[config.mk]
export PLATFORM = asap7
export DESIGN_NAME = ama_riscv_mem_wb_stage
export DESIGN_NICKNAME = d
export VERILOG_FILES = /design/src/rtl/ama_riscv_mem_wb_stage.sv
export SDC_FILE = /design/constraint.sdc
export NUM_CORES = 1
export LEC_CHECK = 0
export BUFFER_PORTS_ARGS = -buffer_cell BUFx2_ASAP7_75t_R
export CORE_MARGIN = 1.5
export CORE_UTILIZATION = 54
export CORNER = BC
export CTS_CLUSTER_DIAMETER = 15
export DETAILED_ROUTE_END_ITERATION = 7
export PLACE_DENSITY = 0.8
export SLEW_MARGIN = 10
export SYNTH_ARGS = -nofsm -noshare
export SYNTH_HDL_FRONTEND = slang
export SYNTH_SLANG_ARGS = --single-unit
[constraint.sdc]
# times in ps, capacitances in fF
create_clock -name clk -period 285 [get_ports clk]
set_input_delay 42.75 -clock clk [delete_from_list [all_inputs] [get_ports clk]]
set_output_delay 42.75 -clock clk [all_outputs]
set_load 2 [all_outputs]
[src/rtl/ama_riscv_mem_wb_stage.sv]
// MEM-stage back end: load alignment/extension, writeback select,
// MEM/WB pipeline register and the cycle/instret counters.
module ama_riscv_mem_wb_stage #(
    parameter int          CNT_W    = 64,
    parameter logic [31:0] NOP_INST = 32'h0000_0013
) (
    input  logic             clk,
    input  logic             rst,
    input  logic             clear_mem,
    input  logic [31:0]      pc_mem,
    input  logic [31:0]      alu_out_mem,
    input  logic [31:0]      dmem_read_data_mem,
    input  logic [1:0]       load_sm_offset_mem,
    input  logic [31:0]      inst_mem,
    input  logic             load_sm_en_mem,
    input  logic [1:0]       wb_sel_mem,
    input  logic [4:0]       rd_addr_mem,
    input  logic             reg_we_mem,
    output logic [31:0]      writeback,
    output logic             reg_we_wb,
    output logic [4:0]       rd_addr_wb,
    output logic [31:0]      wb_data_wb,
    output logic [31:0]      inst_wb,
    output logic [31:0]      pc_wb,
    output logic             load_misaligned_wb,
    output logic [CNT_W-1:0] cycle_cnt,
    output logic [CNT_W-1:0] instret_cnt
);

    logic [2:0]  funct3;
    logic [31:0] shifted;
    logic [31:0] load_data;
    logic        misaligned;
    logic        ret;

    assign funct3  = inst_mem[14:12];
    assign shifted = dmem_read_data_mem >> {load_sm_offset_mem, 3'b000};
    assign ret     = !clear_mem && (inst_mem != NOP_INST) &&
                     (inst_mem != 32'h0);

    // Load result: shift to the addressed byte, then sign/zero extend
    always_comb begin
        load_data = dmem_read_data_mem;
        if (load_sm_en_mem) begin
            case (funct3)
                3'b000:  load_data = {{24{shifted[7]}}, shifted[7:0]};
                3'b001:  load_data = {{16{shifted[15]}}, shifted[15:0]};
                3'b010:  load_data = shifted;
                3'b100:  load_data = {24'h0, shifted[7:0]};
                3'b101:  load_data = {16'h0, shifted[15:0]};
                default: load_data = dmem_read_data_mem;
            endcase
        end
    end

    // Misaligned: halfword crossing the word, or any offset word access
    always_comb begin
        misaligned = 1'b0;
        if (load_sm_en_mem) begin
            case (funct3)
                3'b001, 3'b101: misaligned = (load_sm_offset_mem == 2'd3);
                3'b010:         misaligned = (load_sm_offset_mem != 2'd0);
                default:        misaligned = 1'b0;
            endcase
        end
    end

    // Writeback select, combinational for forwarding consumers
    always_comb begin
        writeback = 32'h0;
        case (wb_sel_mem)
            2'd0:    writeback = load_data;
            2'd1:    writeback = alu_out_mem;
            2'd2:    writeback = pc_mem + 32'd4;
            default: writeback = 32'h0;
        endcase
    end

    // MEM/WB register; reset and flush both load a bubble
    always_ff @(posedge clk) begin
        if (rst || clear_mem) begin
            reg_we_wb          <= 1'b0;
            rd_addr_wb         <= 5'd0;
            wb_data_wb         <= 32'h0;
            inst_wb            <= 32'h0;
            pc_wb              <= 32'h0;
            load_misaligned_wb <= 1'b0;
        end else begin
            reg_we_wb          <= reg_we_mem && (rd_addr_mem != 5'd0) &&
                                  !misaligned;
            rd_addr_wb         <= rd_addr_mem;
            wb_data_wb         <= writeback;
            inst_wb            <= inst_mem;
            pc_wb              <= pc_mem;
            load_misaligned_wb <= misaligned;
        end
    end

    // Free-running cycle and retired-instruction counters, wrapping
    always_ff @(posedge clk) begin
        if (rst) begin
            cycle_cnt   <= '0;
            instret_cnt <= '0;
        end else begin
            cycle_cnt <= cycle_cnt + CNT_W'(1);
            if (ret) instret_cnt <= instret_cnt + CNT_W'(1);
        end
    end

endmodule
==> reports/summary.txt <==
outcome: finished clean
WP depth: 10
slowest CP cell: AO31x2
Syn Inst Count: 1458
worst skew pair latency: 77 ps
Area Overhead vs Synth: 29.03%
Placed Area: 212.1 um^2
Worst-path clk slew: 14 ps
min Tclk post-route: 281.5 ps
antenna-violating nets left: 0
H-tree depth: 1
pin count of the biggest net entering global routing: 73
synth unique cells: 33
Sink Count: 231
f_max: 3552 MHz
Final Cell Area: 229.7 um^2
share of post-route cells with drive strength above 1: 49.88%
Sequential Power Share: 46.1%
non-filler instance count after layout: 2181
overall die width: 21.15 um
IO Count: 405
DRT iter0 DRCs: 362
worst hold path class: in -> reg
placed cells: 1990
Starting Density: 55.21%
Most used DFF post-synth: DFFHQNx1
clock root buffer: BUFx4
max incr delay on CP: 30 ps
Worst path most repeated cell: BUFx2
crit path launch type: primary input
depth of the worst register-to-register path: 7
FFs w/ async S/R, synth: 0%
CTS Buffer Depth: 3
syn avg cell area: 0.1221 um^2
GR Util All Layers: 13.91%
Syn Nets: 1600
DIE HEIGHT: 21.15 um
Ant. Diodes: 0
Sum Neg Setup Slack: 0 ps
sum of buffers and inverters on the critical path: 4
cell family with most CP delay: compound AO/OA/AOI/OAI gates
Clk pwr share: 39.1%
Synth Register Bits: 231
combinational share of power: 14.8%
WP data required: 242 ps
vias per cell: 7.334
Tcrit/Tclk final: 98.77%
CP Data Arrival Time: 239 ps
I/O Buffers: 404
Cell Rows: 66
DRC errors left: 0
power density over cell area: 11900 nW/um^2
hold path depth: 4
Crit. Startpoint: inst_mem[12]
via count: 15996
internal power: 2.072 mW
TritonCTS Buffers: 28
max-cap check violation count: 0
switching portion of total power: 24.16%
final hold slack: 3.739 ps
worst slew pin tran: 111.6 ps
Switch Pwr: 659.9 uW
crit path kind: in -> out
RSZ-0062 raised after global routing: no
final net count: 2173
CP cell instances: BUFx2 -> BUFx2 -> BUFx3 -> OAI21x1 -> NAND2x1 -> AO31x2 -> OA31x2 -> AO221x1 -> OR2x2 -> BUFx2
gr ovfl total: 0
final hold vios: 0
die area: 447.5 um^2
crit path max fanout: 7
# fillers: 1638
sequential fraction of the synthesis area: 37.85%
Setup violations, final: 0
HPWL reported at the end of detailed placement: 4173 um
R2R Path Start: cycle_cnt[0]
vias in the first global route: 14909
TritonCTS clock tree: built
first-pass GRT wire length: 8119 um
crit end category: output port
Pleak: 148.3 nW
synth warn: 1
min-delay src: inst_mem[15]
WL final: 5385 um
total power draw: 2.732 mW
Post-CTS Setup Repair Bufs: 0
max-slew violations: 0
core footprint: 322.4 um^2
worst vdd ir: 4.388 mV
drt first pass iters: 4
Layout Skew: 5.676 ps
GPL Wtd Cong: 0.6254
max_slew headroom: 65.12%
wire length per cell: 2.469 um
mapped cell area: 178.0 um^2
==> through the flow <==
step	setup slack, ps	utilization [%]
final	3.495	71.24
after global routing	0.2189	71.24
after CTS	3.810	71.20
after detailed placement	7.149	65.79
after global placement	7.420	65.79
after floorplan	12.97	-
==> logic make-up (layout without fill, tap and decap cells) <==
logic type                Yosys count  after routing  share of synthesized area [%]
and+or+nand+nor                   594            594                          31.66
buffers and inverters             336            927                          9.536
AOI/OAI and AO/OA                 243            243                          16.09
DFF                               231            231                          37.85
xor gates and xnor gates           54             54                          4.866
==> layer usage <==
| metal | vias up | GRT usage (%) | routed length (um) |
|---|---|---|---|
| M5 | 4 | 3.996 | 280 |
| M1 | 6096 | - | - |
| M3 | 1408 | 29.00 | 2592 |
| M4 | 290 | 7.521 | 898 |
| M7 | - | 0 | 0 |
| M2 | 8198 | 27.26 | 1614 |
| M6 | 0 | 0 | 0 |
==> worst paths after layout <==
kind / to / slack [ps]
setup / recovery: writeback[30] / 3
hold / removal: inst_wb[15] / 4
setup reg to reg: cycle_cnt[56] / 20
hold reg to reg: cycle_cnt[60] / 42
==> state kept, by name, summed over array words and instances (netlist names) <==
name	flops
wb_data_wb	32
instret_cnt	64
inst_wb	32
pc_wb	32
load_misaligned_wb	1
rd_addr_wb	5
cycle_cnt	64
reg_we_wb	1
==> Yosys cell counts, types with 30 or more instances <==
cell type	n	share of area [%]
DFFHQNx1	231	38
AND2x2	171	8.4
INVx1	266	6.5
NAND2x1	30	1.5
NOR2x1	38	1.9
OR5x1	30	2.0
OR4x1	73	4.2
OR3x1	53	2.6
BUFx2	66	2.7
AND3x1	79	3.9
XNOR2x2	38	3.4
OA21x2	49	2.8
OR2x2	42	2.1
AND4x1	39	2.2
AO21x1	60	2.9
==> power groups by stage <==
stage / sequential [mW] / combinational, mW / clock, mW
3_5_place_dp: 1.30 / 0.353 / 0
4_1_cts: 1.26 / 0.397 / 1.07
5_1_grt: 1.26 / 0.416 / 1.11
2_1_floorplan: 1.30 / 0.211 / 0
3_3_place_gp: 1.30 / 0.352 / 0
6_report: 1.26 / 0.403 / 1.07
==> area by class of cell <==
cell class,count,area (um^2),area share (%)
Clock inverter,3,0.2187,0.09523
Timing Repair Buffer,613,45.91,19.99
Sequential cell,231,67.36,29.33
Multi-Input combinational cell,891,93.72,40.81
Tap cell,132,3.849,1.676
Inverter,266,11.65,5.073
Clock buffer,45,6.940,3.022
==> what timing repair did <==
action,in CTS,in global routing
hold buffers,141,4
endpoints found under the hold margin,80,4
resized for setup,0,1
setup endpoints to repair,0,4
==> tightest hold or removal path, delay by kind of cell <==
kind	cells	cell delay, ps
simple gates	1	13
buf+inv	3	36
==> cells in the final DEF, fill, tap and decap left out, drive strengths merged, types with 13 or more instances in the layout <==
cell / count
BUF: 658
INV: 269
DFFHQN: 231
AND2: 171
AND3: 79
OR4: 73
AO21: 60
OR3: 56
OA21: 49
OR2: 42
AND4: 39
XNOR2: 38
NOR2: 38
NAND2: 30
OR5: 30
OA211: 26
AOI21: 20
AO22: 20
AND5: 18
XOR2: 16
OAI21: 15
AOI211: 15
NOR3: 13
AO221: 13
No activity file was read; power rests on OpenSTA's default activity.
